===== config.mk =====
export PLATFORM = ihp-sg13g2
export DESIGN_NAME = incr_pipe_adapter_flat
export DESIGN_NICKNAME = d
export VERILOG_FILES = /design/src/rtl/incr_pipe_adapter_if.sv /design/src/rtl/incr_pipe_adapter.sv /design/src/flat_wrapper.sv
export SDC_FILE = /design/constraint.sdc
export NUM_CORES = 1
export LEC_CHECK = 0
export BUFFER_PORTS_ARGS = -buffer_cell sg13g2_buf_2
export CORE_AREA = 18 18 174 162
export DETAILED_ROUTE_END_ITERATION = 10
export DIE_AREA = 0 0 192 180
export PLACE_DENSITY = 0.81
export SLEW_MARGIN = 20
export SYNTH_ARGS = -nofsm -noshare
export SYNTH_HDL_FRONTEND = slang
export SYNTH_SLANG_ARGS = --single-unit
export TNS_END_PERCENT = 30

===== constraint.sdc =====
create_clock -name clk -period 1.4 [get_ports clk]
set_input_delay 0.14 -clock clk [delete_from_list [all_inputs] [get_ports clk]]
set_output_delay 0.14 -clock clk [all_outputs]
set_load 0.005 [all_outputs]

===== src/rtl/incr_pipe_adapter_if.sv =====
// rtl/incr_pipe_adapter_if.sv - handshake and pipeline signal bundle for incr_pipe_adapter
interface incr_pipe_adapter_if #(
   parameter int WIDTH = 32
);
   logic             in_valid;
   logic             in_ready;
   logic [WIDTH-1:0] in_data;
   logic [WIDTH-1:0] pipe_x;
   logic [WIDTH-1:0] pipe_out;
   logic             out_valid;
   logic             out_ready;
   logic [WIDTH-1:0] out_data;
   logic             overflow_err;

   // adapter side of the bundle
   modport slave (
      input  in_valid, in_data, pipe_out, out_ready,
      output in_ready, pipe_x, out_valid, out_data, overflow_err
   );

   // upstream, pipeline and downstream side of the bundle
   modport master (
      output in_valid, in_data, pipe_out, out_ready,
      input  in_ready, pipe_x, out_valid, out_data, overflow_err
   );
endinterface


===== src/rtl/incr_pipe_adapter.sv =====
// rtl/incr_pipe_adapter.sv - credit-gated adapter around a fixed-latency non-stallable incrementer pipeline
module incr_pipe_adapter #(
   parameter int WIDTH   = 32,
   parameter int LATENCY = 2,
   parameter int DEPTH   = 4
) (
   input  logic               clk,
   input  logic               rst_n,
   incr_pipe_adapter_if.slave bus
);
   localparam int CW = $clog2(DEPTH + 1);
   localparam int PW = $clog2(DEPTH);

   logic [LATENCY-1:0] vld_q, vld_d;
   logic [CW-1:0]      credit_q, credit_d;
   logic [CW-1:0]      count_q, count_d;
   logic [PW-1:0]      wr_ptr_q, wr_ptr_d;
   logic [PW-1:0]      rd_ptr_q, rd_ptr_d;
   logic               ovf_q, ovf_d;
   logic [WIDTH-1:0]   mem_q [DEPTH];

   logic accept;
   logic pop;
   logic wr_req;
   logic full;
   logic wr_en;

   // The pipeline samples in_data every edge; the valid shift register decides what is kept.
   assign bus.pipe_x       = bus.in_data;
   // Credits cover both queued and in-flight words, so a full credit count guarantees FIFO room.
   assign bus.in_ready     = (credit_q < CW'(DEPTH));
   assign bus.out_valid    = (count_q != '0);
   assign bus.out_data     = mem_q[rd_ptr_q];
   assign bus.overflow_err = ovf_q;

   assign accept = bus.in_valid & bus.in_ready;
   assign pop    = bus.out_valid & bus.out_ready;
   assign wr_req = vld_q[LATENCY-1];
   assign full   = (count_q == CW'(DEPTH));
   // A write into a full FIFO is only safe when the head leaves in the same cycle.
   assign wr_en  = wr_req & (~full | pop);

   // Next-state for valid tracking, credits, occupancy, pointers and the sticky error.
   always_comb begin
      vld_d    = vld_q << 1;
      vld_d[0] = accept;
      credit_d = credit_q + CW'(accept) - CW'(pop);
      count_d  = count_q + CW'(wr_en) - CW'(pop);
      wr_ptr_d = wr_ptr_q + PW'(wr_en);
      rd_ptr_d = rd_ptr_q + PW'(pop);
      ovf_d    = ovf_q | (wr_req & full & ~pop);
   end

   // Control state; clearing the valid bits on reset discards stale pipeline contents.
   always_ff @(posedge clk or negedge rst_n) begin
      if (!rst_n) begin
         vld_q    <= '0;
         credit_q <= '0;
         count_q  <= '0;
         wr_ptr_q <= '0;
         rd_ptr_q <= '0;
         ovf_q    <= 1'b0;
      end else begin
         vld_q    <= vld_d;
         credit_q <= credit_d;
         count_q  <= count_d;
         wr_ptr_q <= wr_ptr_d;
         rd_ptr_q <= rd_ptr_d;
         ovf_q    <= ovf_d;
      end
   end

   // FIFO storage captures the pipeline result unmodified; no reset needed on data.
   always_ff @(posedge clk) begin
      if (wr_en) begin
         mem_q[wr_ptr_q] <= bus.pipe_out;
      end
   end
endmodule

===== src/flat_wrapper.sv =====
// flat-port wrapper written by rule: the top's interface ports become plain ports
module incr_pipe_adapter_flat 
#(
   parameter int WIDTH   = 32,
   parameter int LATENCY = 2,
   parameter int DEPTH   = 4
)
  (clk, rst_n, bus_in_valid, bus_in_data, bus_pipe_out, bus_out_ready, bus_in_ready, bus_pipe_x, bus_out_valid, bus_out_data, bus_overflow_err);
  incr_pipe_adapter_if #(.WIDTH(WIDTH)) bus_i ();
  input  logic clk;
  input  logic rst_n;
  input wire logic [$bits(bus_i.in_valid)-1:0] bus_in_valid;
  input wire logic [$bits(bus_i.in_data)-1:0] bus_in_data;
  input wire logic [$bits(bus_i.pipe_out)-1:0] bus_pipe_out;
  input wire logic [$bits(bus_i.out_ready)-1:0] bus_out_ready;
  output wire logic [$bits(bus_i.in_ready)-1:0] bus_in_ready;
  output wire logic [$bits(bus_i.pipe_x)-1:0] bus_pipe_x;
  output wire logic [$bits(bus_i.out_valid)-1:0] bus_out_valid;
  output wire logic [$bits(bus_i.out_data)-1:0] bus_out_data;
  output wire logic [$bits(bus_i.overflow_err)-1:0] bus_overflow_err;
  assign bus_i.in_valid = bus_in_valid;
  assign bus_i.in_data = bus_in_data;
  assign bus_i.pipe_out = bus_pipe_out;
  assign bus_i.out_ready = bus_out_ready;
  assign bus_in_ready = bus_i.in_ready;
  assign bus_pipe_x = bus_i.pipe_x;
  assign bus_out_valid = bus_i.out_valid;
  assign bus_out_data = bus_i.out_data;
  assign bus_overflow_err = bus_i.overflow_err;
  incr_pipe_adapter #(.WIDTH(WIDTH), .LATENCY(LATENCY), .DEPTH(DEPTH)) u_core (.clk(clk), .rst_n(rst_n), .bus(bus_i));
endmodule

==> flow_metrics.py, run 1 <==
metrics = {
    "run_status": {
        "status": "complete, but fails checks",
        "violations": "max-fanout violations",
    },
    "final_layout": {
        "stdcell_count": 696,
        "layout.nets": 753,
        "area_growth_pct": 29.0,
        "drive_above_1_share": 0.300,
        "antenna_cells": 0,
    },
    "timing": {
        "finClkSkew_ns": 0.00661,
        "rsz0062_at_grt": "yes",
        "setup_violations": 0,
        "worstMarginPinSlew_ns": 0.227,
        "period_needed_ns": 1.33,
        "finalHoldViolCount": 0,
        "slew_headroom": 0.909,
        "period_share": 0.947,
        "fmax_mhz": 754,
        "fanout_violations": 1,
        "drv_slew": 0,
    },
    "setup_path": {
        "path_cells": "buf_4 -> buf_4 -> mux4_1 -> buf_2",
        "worst_path_largest_cell_delay_ns": 0.25,
        "path_buf_inv": 3,
        "cp_slowest_cell": "mux4_1",
        "crit_path_end_kind": "output port",
        "startpoint_type": "flip-flop",
        "path_common_cell": "buf_4",
        "crit_arrival_ns": 1.19,
        "path_delay_family": "buffers and inverters",
        "worst-path-max-fanout": 6,
        "path_class": "reg -> out",
        "critPathRequiredTime_ns": 1.26,
    },
    "yosys": {
        "synth_warnings": 1,
        "syn_avg_cell_area_um2": 28.3,
        "synth_simple_gate_area_frac": 0.0224,
        "yosysUniqueCellTypes": 31,
        "synth_seq_cells": 141,
        "muxShareOfSynthArea": 0.308,
        "synth_cells": 419,
        "synthXorXnorAreaFrac": 0.00735,
        "seq_area_frac_synth": 0.583,
        "synth-compound-area-share": 0.0129,
        "synth.cell_area_um2": 11800,
        "synth_comb_area_leader": "multiplexers",
    },
    "global_routing": {
        "grt_pass1_vias": 4407,
        "grt_pass1_wl_mm": 31.3,
        "grt-ovfl-total": 0,
        "antenna_found_initial": 0,
        "grt_usage": 0.0787,
        "grt_max_degree": 17,
    },
    "floorplan": {
        "die_w_um": 192,
        "die_area_um2": 34600,
        "die_h_um": 180,
        "initial_core_util": 0.545,
        "core_um2": 21800,
        "nWellTaps": 0,
        "num_rows": 37,
        "num_io_pins": 135,
    },
    "placement": {
        "portBuffers": 70,
        "gp_congestion": 0.479,
        "dp_hpwl_mm": 14.2,
        "dp.cells": 600,
    },
    "drt": {
        "vias": 3885,
        "drt-initial-drc-count": 167,
        "vias_per_cell": 5.58,
        "wl_mm": 19.9,
        "wl_per_cell_um": 28.5,
        "route.antenna.remaining_nets": 0,
        "dr.pass1.iters": 4,
        "drc": 0,
    },
    "clock_tree": {
        "cts_tree": "done",
        "path_clk_slew_ns": 0.03,
        "clk_path_buf_depth": 3,
        "insertion_delay_ns": 0.37,
        "clkSinkCount": 141,
        "h-tree-depth": 5,
        "cts_root_buf": "buf_8",
        "cts_buffers": 49,
    },
    "worst_hold_path": {
        "hp-class": "in -> reg",
    },
    "job": {
        "maxCapViolCount": 0,
    },
    "pwr": {
        "power_mw": 17.7,
        "power_density_nw_per_um2": 1160,
        "power_leakage_nw": 541,
        "peakVddDrop_mv": 14.5,
    },
}
-- logic make-up after synthesis --
group / Yosys count
other: 1
multiplexers: 161
XOR/XNOR: 6
buffers and inverters: 68
flip-flops: 141
AND/OR/NAND/NOR: 27
AO/OA/AOI/OAI: 15
-- registers in the layout, summed over array words and instances, names as in the netlist --
name                     cells
u_core.mem_q               128
u_core.count_q               3
u_core.credit_q              3
u_core.rd_ptr_q              2
u_core.vld_q                 2
u_core.wr_ptr_q              2
u_core.bus.overflow_err      1
-- where the power goes --
| group | switching (mW) | internal, mW |
|---|---|---|
| Clock | 1.45 | 3.41 |
| Combinational | 1.36 | 2.85 |
| Sequential | 0.681 | 7.99 |
-- cells in the mapped netlist --
cell      count  area, µm²
nand3b_1      1       12.7
nand2b_1      2       18.1
xnor2_1       5       72.6
tiehi         1       7.26
a21oi_1       1       9.07
a21o_1        1       12.7
nand3_1       2       18.1
mux4_1       32       1220
and2_1        2       18.1
nor2_1        5       36.3
or2_1         1       9.07
a221oi_1      1       14.5
or2_2         1       10.9
nor3_1        2       18.1
or4_1         1       14.5
o21ai_1       8       72.6
nor3_2        2       32.7
dfrbpq_1    141       6910
nor2b_1       2       18.1
xor2_1        1       14.5
mux2_1       77       1400
buf_8        16        377
nand4_1       2       21.8
inv_1         6       32.7
nand2_1       3       21.8
buf_2         4       36.3
or3_2         1       14.5
buf_1        39        283
mux2_2       52       1040
a22oi_1       4       43.4
buf_4         3       43.5
-- metal layers --
metal   routed length (µm)  up-vias  track usage
Metal1                   -     2055            -
Metal2               10800     1776        0.189
Metal3                8690       54        0.127
Metal4                 358        0      0.00503
Metal5                   0        -            0
-- final timing paths --
| check | startpoint | endpoint | slack [ns] | cells after the start |
|---|---|---|---|---|
| max | u_core.rd_ptr_q[0] | bus_out_data[21] | 0.07 | 4 |
| min | bus_pipe_out[19] | u_core.mem_q[0][19] | 0.02 | 2 |
| max reg2reg | u_core.count_q[2] | u_core.mem_q[2][31] | 0.08 | 7 |
| min reg2reg | u_core.vld_q[0] | u_core.vld_q[1] | 0.19 | 0 |
| max in group asynchronous | rst_n | u_core.vld_q[1] | 1.12 | 2 |
| min in group asynchronous | rst_n | u_core.vld_q[0] | 0.03 | 1 |
-- timing repair --
action,CTS,global route
pin swaps,0,1
setup buffers,0,2
endpoints found under the setup margin,26,84
hold endpoints to repair,109,0
hold buffers,32,0
gates resized for setup,5,9
-- stage by stage --
stage          TNS (ns)  hold slack (ns)  setup WS [ns]  utilization  area (µm²)
5_1_grt         -0.0500          0.00319       -0.00982        0.703       15300
3_3_place_gp          0            0.186         0.0944        0.603       13100
6_report              0           0.0224         0.0745        0.703       15300
2_1_floorplan         0            0.184          0.194            -       12800
3_5_place_dp   -0.00204            0.184       -0.00204        0.603       13100
4_1_cts         -0.0547          0.00701        -0.0201        0.700       15200
-- layout make-up --
cell class                 instances  area, µm²
clock buffer                      49       1500
tie                              128        929
fill                             894       6470
clock inverter                    13       70.8
sequential                       141       6910
timing repair buffer             150       1680
inverter                           6       32.7
multi-input combinational        209       4160
-- placed cells by master, fill, tap and decap left out, types with 16 or more instances in the layout --
cell type	netlist	layout
buf_16	0	16
buf_2	4	92
buf_8	16	39
dfrbpq_1	141	140
dlygate4sd3_1	0	32
inv_1	6	19
mux2_1	77	77
mux2_2	52	52
mux4_1	32	32
tiehi	1	128
No activity file was read; power rests on OpenSTA's default activity.
==> run 2: changes to the inputs <==
==> constraint.sdc (replaced) <==
create_clock -name clk -period 1.4 [get_ports clk]
set_input_delay 0.21 -clock clk [delete_from_list [all_inputs] [get_ports clk]]
set_output_delay 0.21 -clock clk [all_outputs]
set_load 0.005 [all_outputs]
==> flow_metrics.py, run 2 (synthesized netlist as in run 1, its figures left out) <==
metrics = {
    "floorplan": {
        "die_area_um2": 34600,
        "num_io_pins": 135,
        "die_h_um": 180,
        "initial_core_util": 0.545,
        "num_rows": 37,
        "core_um2": 21800,
        "die_w_um": 192,
        "nWellTaps": 0,
    },
    "run_status": {
        "violations": "max-fanout violations",
        "status": "complete, but fails checks",
    },
    "worst_hold_path": {
        "hold_depth": 2,
        "hp-class": "in -> reg",
    },
    "pwr": {
        "power_density_nw_per_um2": 1190,
        "power_leakage_nw": 560,
        "peakVddDrop_mv": 12.0,
        "power_mw": 17.7,
    },
    "clock_tree": {
        "cts_root_buf": "buf_8",
        "insertion_delay_ns": 0.36,
        "clkSinkCount": 141,
        "cts_tree": "done",
        "h-tree-depth": 5,
        "path_clk_slew_ns": 0.03,
        "cts_buffers": 49,
        "holdBufCountCts": 0,
        "clk_path_buf_depth": 3,
    },
    "timing": {
        "finalHoldViolCount": 0,
        "finClkSkew_ns": 0.00600,
        "fmax_mhz": 751,
        "period_share": 0.951,
        "rsz0062_at_grt": "yes",
        "worstMarginPinSlew_ns": 0.234,
        "slew_headroom": 0.907,
        "fanout_violations": 1,
        "setup_violations": 0,
        "period_needed_ns": 1.33,
        "whs_ns": 0.0607,
        "drv_slew": 0,
    },
    "final_layout": {
        "area_growth_pct": 25.1,
        "antenna_cells": 0,
        "utilization": 0.681,
        "nFillCells": 925,
        "top_regs": "u_core.mem_q: 128 flops, u_core.count_q: 3 flops, u_core.credit_q: 3 flops",
        "final_cell_mix": "dfrbpq_1, tiehi, buf_2",
        "largest_reg_flops": 128,
        "final_common_cell": "dfrbpq_1",
        "drive_above_1_share": 0.314,
        "top_register": "u_core.mem_q",
        "layout.nets": 720,
    },
    "job": {
        "maxCapViolCount": 0,
    },
    "drt": {
        "wl_per_cell_um": 30.0,
        "drt-initial-drc-count": 168,
        "route.antenna.remaining_nets": 0,
        "dr.pass1.iters": 4,
        "dr_wl_metal3_mm": 8.68,
        "wl_mm": 19.9,
        "drt-metal2-wl_mm": 10.8,
        "drc": 0,
        "vias_per_cell": 5.68,
        "wl_metal4_um": 406,
        "vias": 3767,
    },
    "global_routing": {
        "grt-ovfl-total": 0,
        "grt_pass1_wl_mm": 30.7,
        "metal2_usage": 0.187,
        "grt_max_degree": 17,
        "grt_pass1_vias": 4269,
        "metal3_usage": 0.126,
        "grt_usage": 0.0781,
        "antenna_found_initial": 0,
        "grtUsagemetal4": 0.00603,
        "busiest_layer": "Metal2",
    },
    "setup_path": {
        "crit_path_end_kind": "output port",
        "crit_arrival_ns": 1.12,
        "rr_worst_depth": 7,
        "path_class": "reg -> out",
        "cp_slowest_cell": "mux4_1",
        "startpoint_type": "flip-flop",
        "worst_path_largest_cell_delay_ns": 0.27,
        "worst-path-max-fanout": 8,
        "path_cells": "buf_8 -> buf_1 -> mux4_1 -> buf_2",
        "critPathRequiredTime_ns": 1.19,
    },
    "placement": {
        "gp_congestion": 0.480,
        "dp_hpwl_mm": 14.5,
        "portBuffers": 70,
    },
}
==> run 2: cell types whose count changed in the layout (fill, tap and decap cells not counted), sizes merged <==
cell and delta:
buf -1, dlygate4sd3 -32
==> run 2: path summary, 6_finish.rpt <==
path / start / to / slack (ns)
worst max-delay path: u_core.rd_ptr_q[0] / bus_out_data[31] / 0.07
worst min-delay path: bus_pipe_out[18] / u_core.mem_q[1][18] / 0.06
worst max register to register: u_core.count_q[0] / u_core.mem_q[2][15] / 0.09
worst min register to register: u_core.vld_q[0] / u_core.vld_q[1] / 0.19
max in group asynchronous: rst_n / u_core.rd_ptr_q[1] / 1.02
min in group asynchronous: rst_n / u_core.credit_q[1] / 0.07
==> run 2: final cells by class <==
| type | count | area (µm²) | area share |
|---|---|---|---|
| flip-flops and latches | 141 | 6910 | 0.466 |
| multi-input cells | 209 | 4160 | 0.281 |
| clock buffers | 49 | 1500 | 0.101 |
| clock inverters | 13 | 70.8 | 0.00477 |
| inverters | 6 | 32.7 | 0.00220 |
| tie cells | 128 | 929 | 0.0627 |
| repair buffers | 117 | 1210 | 0.0819 |
==> run 2: what timing repair did <==
item	4_1_cts	5_1_grt
pin swaps	0	1
gates resized for setup	7	8
setup buffers	0	4
setup endpoints to repair	28	49
==> run 2: metrics by stage <==
| stage | TNS (ns) | cell area [µm²] | std cells | worst slack (ns) |
|---|---|---|---|---|
| 6_report | 0 | 14800 | 663 | 0.0680 |
| 5_1_grt | -0.321 | 14800 | 663 | -0.0272 |
| 4_1_cts | -0.0606 | 14800 | 659 | -0.0201 |
| 3_5_place_dp | 0 | 13100 | 597 | 0.0467 |
| 3_3_place_gp | 0 | 13100 | 597 | 0.0760 |
| 2_1_floorplan | 0 | 12800 | 546 | 0.194 |
==> run 2: per-layer routing <==
layer,vias up,part of all wire
Metal5,-,0
Metal3,50,0.44
Metal4,0,0.020
Metal2,1730,0.54
Metal1,1987,-
==> run 2: power breakdown <==
part	switching (mW)	internal (mW)
Combinational	1.38	2.80
Clock	1.42	3.41
Sequential	0.682	7.99
==> run 2: critical path, delay by kind of cell, from the launching register on <==
family	cells	cell delay (ns)
buffers and inverters	3	0.29
flip-flops	1	0.19
multiplexers	1	0.27
==> run 3: changes to the inputs <==
--- a/config.mk
+++ b/config.mk
@@ -6,10 +6,11 @@
 export NUM_CORES = 1
 export LEC_CHECK = 0
 export BUFFER_PORTS_ARGS = -buffer_cell sg13g2_buf_2
-export CORE_AREA = 18 18 174 162
+export CORE_AREA = 18 18 171 159
+export CTS_BUF_LIST = sg13g2_buf_4
 export DETAILED_ROUTE_END_ITERATION = 10
-export DIE_AREA = 0 0 192 180
-export PLACE_DENSITY = 0.81
+export DIE_AREA = 0 0 189 177
+export PLACE_DENSITY = 0.84
 export SLEW_MARGIN = 20
 export SYNTH_ARGS = -nofsm -noshare
 export SYNTH_HDL_FRONTEND = slang
==> flow_metrics.py, run 3 (synthesized netlist as in run 1, its figures left out) <==
metrics = {
    "run_status": {
        "status": "complete, but fails checks",
        "violations": "max-fanout violations",
    },
    "timing": {
        "drv_slew": 0,
        "fanout_violations": 1,
        "fmax_mhz": 747,
        "period_needed_ns": 1.34,
        "rsz0062_at_grt": "yes",
        "fin_setup_tns_ns": 0,
        "worstMarginPinSlew_ns": 0.223,
        "finalHoldViolCount": 0,
        "period_share": 0.956,
        "setup_violations": 0,
        "slew_headroom": 0.911,
        "finClkSkew_ns": 0.0105,
    },
    "setup_path": {
        "critPathRequiredTime_ns": 1.19,
        "crit_arrival_ns": 1.13,
        "worst-path-max-fanout": 4,
        "startpoint_type": "flip-flop",
        "crit_path_end_kind": "output port",
        "path_class": "reg -> out",
    },
    "pwr": {
        "switching_power_mw": 3.11,
        "power_mw": 15.3,
        "intPower_mw": 12.2,
        "clkPwrFrac": 0.154,
        "comb_power_share": 0.282,
        "power_leakage_nw": 553,
        "p_seq_frac": 0.564,
        "switching_share": 0.203,
        "power_density_nw_per_um2": 1080,
        "peakVddDrop_mv": 7.96,
    },
    "floorplan": {
        "num_rows": 37,
        "nWellTaps": 0,
        "die_area_um2": 33500,
        "num_io_pins": 135,
        "core_um2": 21300,
        "initial_core_util": 0.555,
        "die_h_um": 177,
        "die_w_um": 189,
    },
    "clock_tree": {
        "clk_path_buf_depth": 3,
        "cts_root_buf": "buf_4",
        "path_clk_slew_ns": 0.04,
        "clkSinkCount": 141,
        "insertion_delay_ns": 0.39,
        "h-tree-depth": 5,
        "cts_tree": "done",
        "cts_buffers": 49,
    },
    "final_layout": {
        "antenna_cells": 0,
        "top_register": "u_core.mem_q",
        "largest_reg_flops": 128,
        "area_growth_pct": 20.0,
        "layout.nets": 722,
        "final_cell_mix": "dfrbpq_1, tiehi, buf_2",
        "utilization": 0.666,
        "drive_above_1_share": 0.319,
        "final_common_cell": "dfrbpq_1",
        "top_regs": "u_core.mem_q: 128 flops, u_core.count_q: 3 flops, u_core.credit_q: 3 flops",
        "design_area_um2": 14200,
    },
    "global_routing": {
        "antenna_found_initial": 0,
        "grt_pass1_vias": 4200,
        "grt_pass1_wl_mm": 30.3,
        "grt_max_degree": 17,
        "grt_usage": 0.0799,
        "grt-ovfl-total": 0,
    },
    "drt": {
        "route.antenna.remaining_nets": 0,
        "wl_mm": 19.5,
        "dr.pass1.iters": 4,
        "drc": 0,
        "vias_per_cell": 5.53,
        "vias": 3676,
        "drt-initial-drc-count": 179,
        "wl_per_cell_um": 29.3,
    },
    "worst_hold_path": {
        "hp-class": "in -> reg",
    },
    "placement": {
        "dpl_cell_area_um2": 13200,
        "dp_hpwl_mm": 14.5,
        "gp_congestion": 0.505,
        "portBuffers": 70,
    },
    "job": {
        "maxCapViolCount": 0,
    },
}
[run 3: stage by stage]
stage	hold slack, ns	instances	setup slack, ns
finish	0.0362	665	0.0615
global route	0.00142	665	-0.0172
CTS	0.0170	658	0.00646
detailed placement	0.190	596	-0.0278
global placement	0.185	596	0.0412
floorplan	0.184	546	0.194
[run 3: worst paths after layout]
kind	from	to	slack, ns	cells past startpoint
setup / recovery	u_core.rd_ptr_q[0]	bus_out_data[22]	0.06	4
hold / removal	bus_pipe_out[28]	u_core.mem_q[3][28]	0.04	2
setup reg to reg	u_core.count_q[0]	u_core.mem_q[0][12]	0.10	6
hold reg to reg	u_core.vld_q[0]	u_core.vld_q[1]	0.20	0
max in group asynchronous	rst_n	u_core.bus.overflow_err	1.06	2
min in group asynchronous	rst_n	u_core.credit_q[0]	0.05	1
[run 3: cell type report]
| type | instances | area [µm²] |
|---|---|---|
| clock buffers | 49 | 711 |
| clock inverters | 13 | 70.8 |
| tie cells | 128 | 929 |
| inverters | 6 | 32.7 |
| flip-flops and latches | 141 | 6910 |
| repair buffers | 119 | 1400 |
| multi-input cells | 209 | 4160 |
| fillers | 940 | 7140 |
[run 3: routing by layer]
layer	up-vias	GRT usage	wire length [µm]	part of all wire
Metal5	-	0	1	0.000051
Metal4	2	0.000409	130	0.0067
Metal1	1992	-	-	-
Metal2	1650	0.200	10700	0.55
Metal3	32	0.128	8640	0.44
[run 3: worst max-delay path, stage by stage (launching register included)]
cell and delay (ns):
dfrbpq_2 0.22, buf_8 0.10, buf_1 0.10, mux4_1 0.24, buf_2 0.09
[run 3: power groups by stage]
stage / sequential (mW) / clock (mW) / combinational [mW]
after floorplan: 8.40 / 0 / 3.07
after global placement: 8.60 / 0 / 4.01
after detailed placement: 8.71 / 0 / 4.12
after CTS: 8.67 / 2.38 / 4.25
after global routing: 8.79 / 2.56 / 4.65
final: 8.64 / 2.35 / 4.32
[run 3: timing repair]
action / in CTS / in global routing
hold endpoints to repair: 0 / 1
hold buffers: 0 / 1
cloned: 0 / 0
setup endpoints to repair: 28 / 33
setup buffers: 0 / 6
resized for setup: 17 / 5
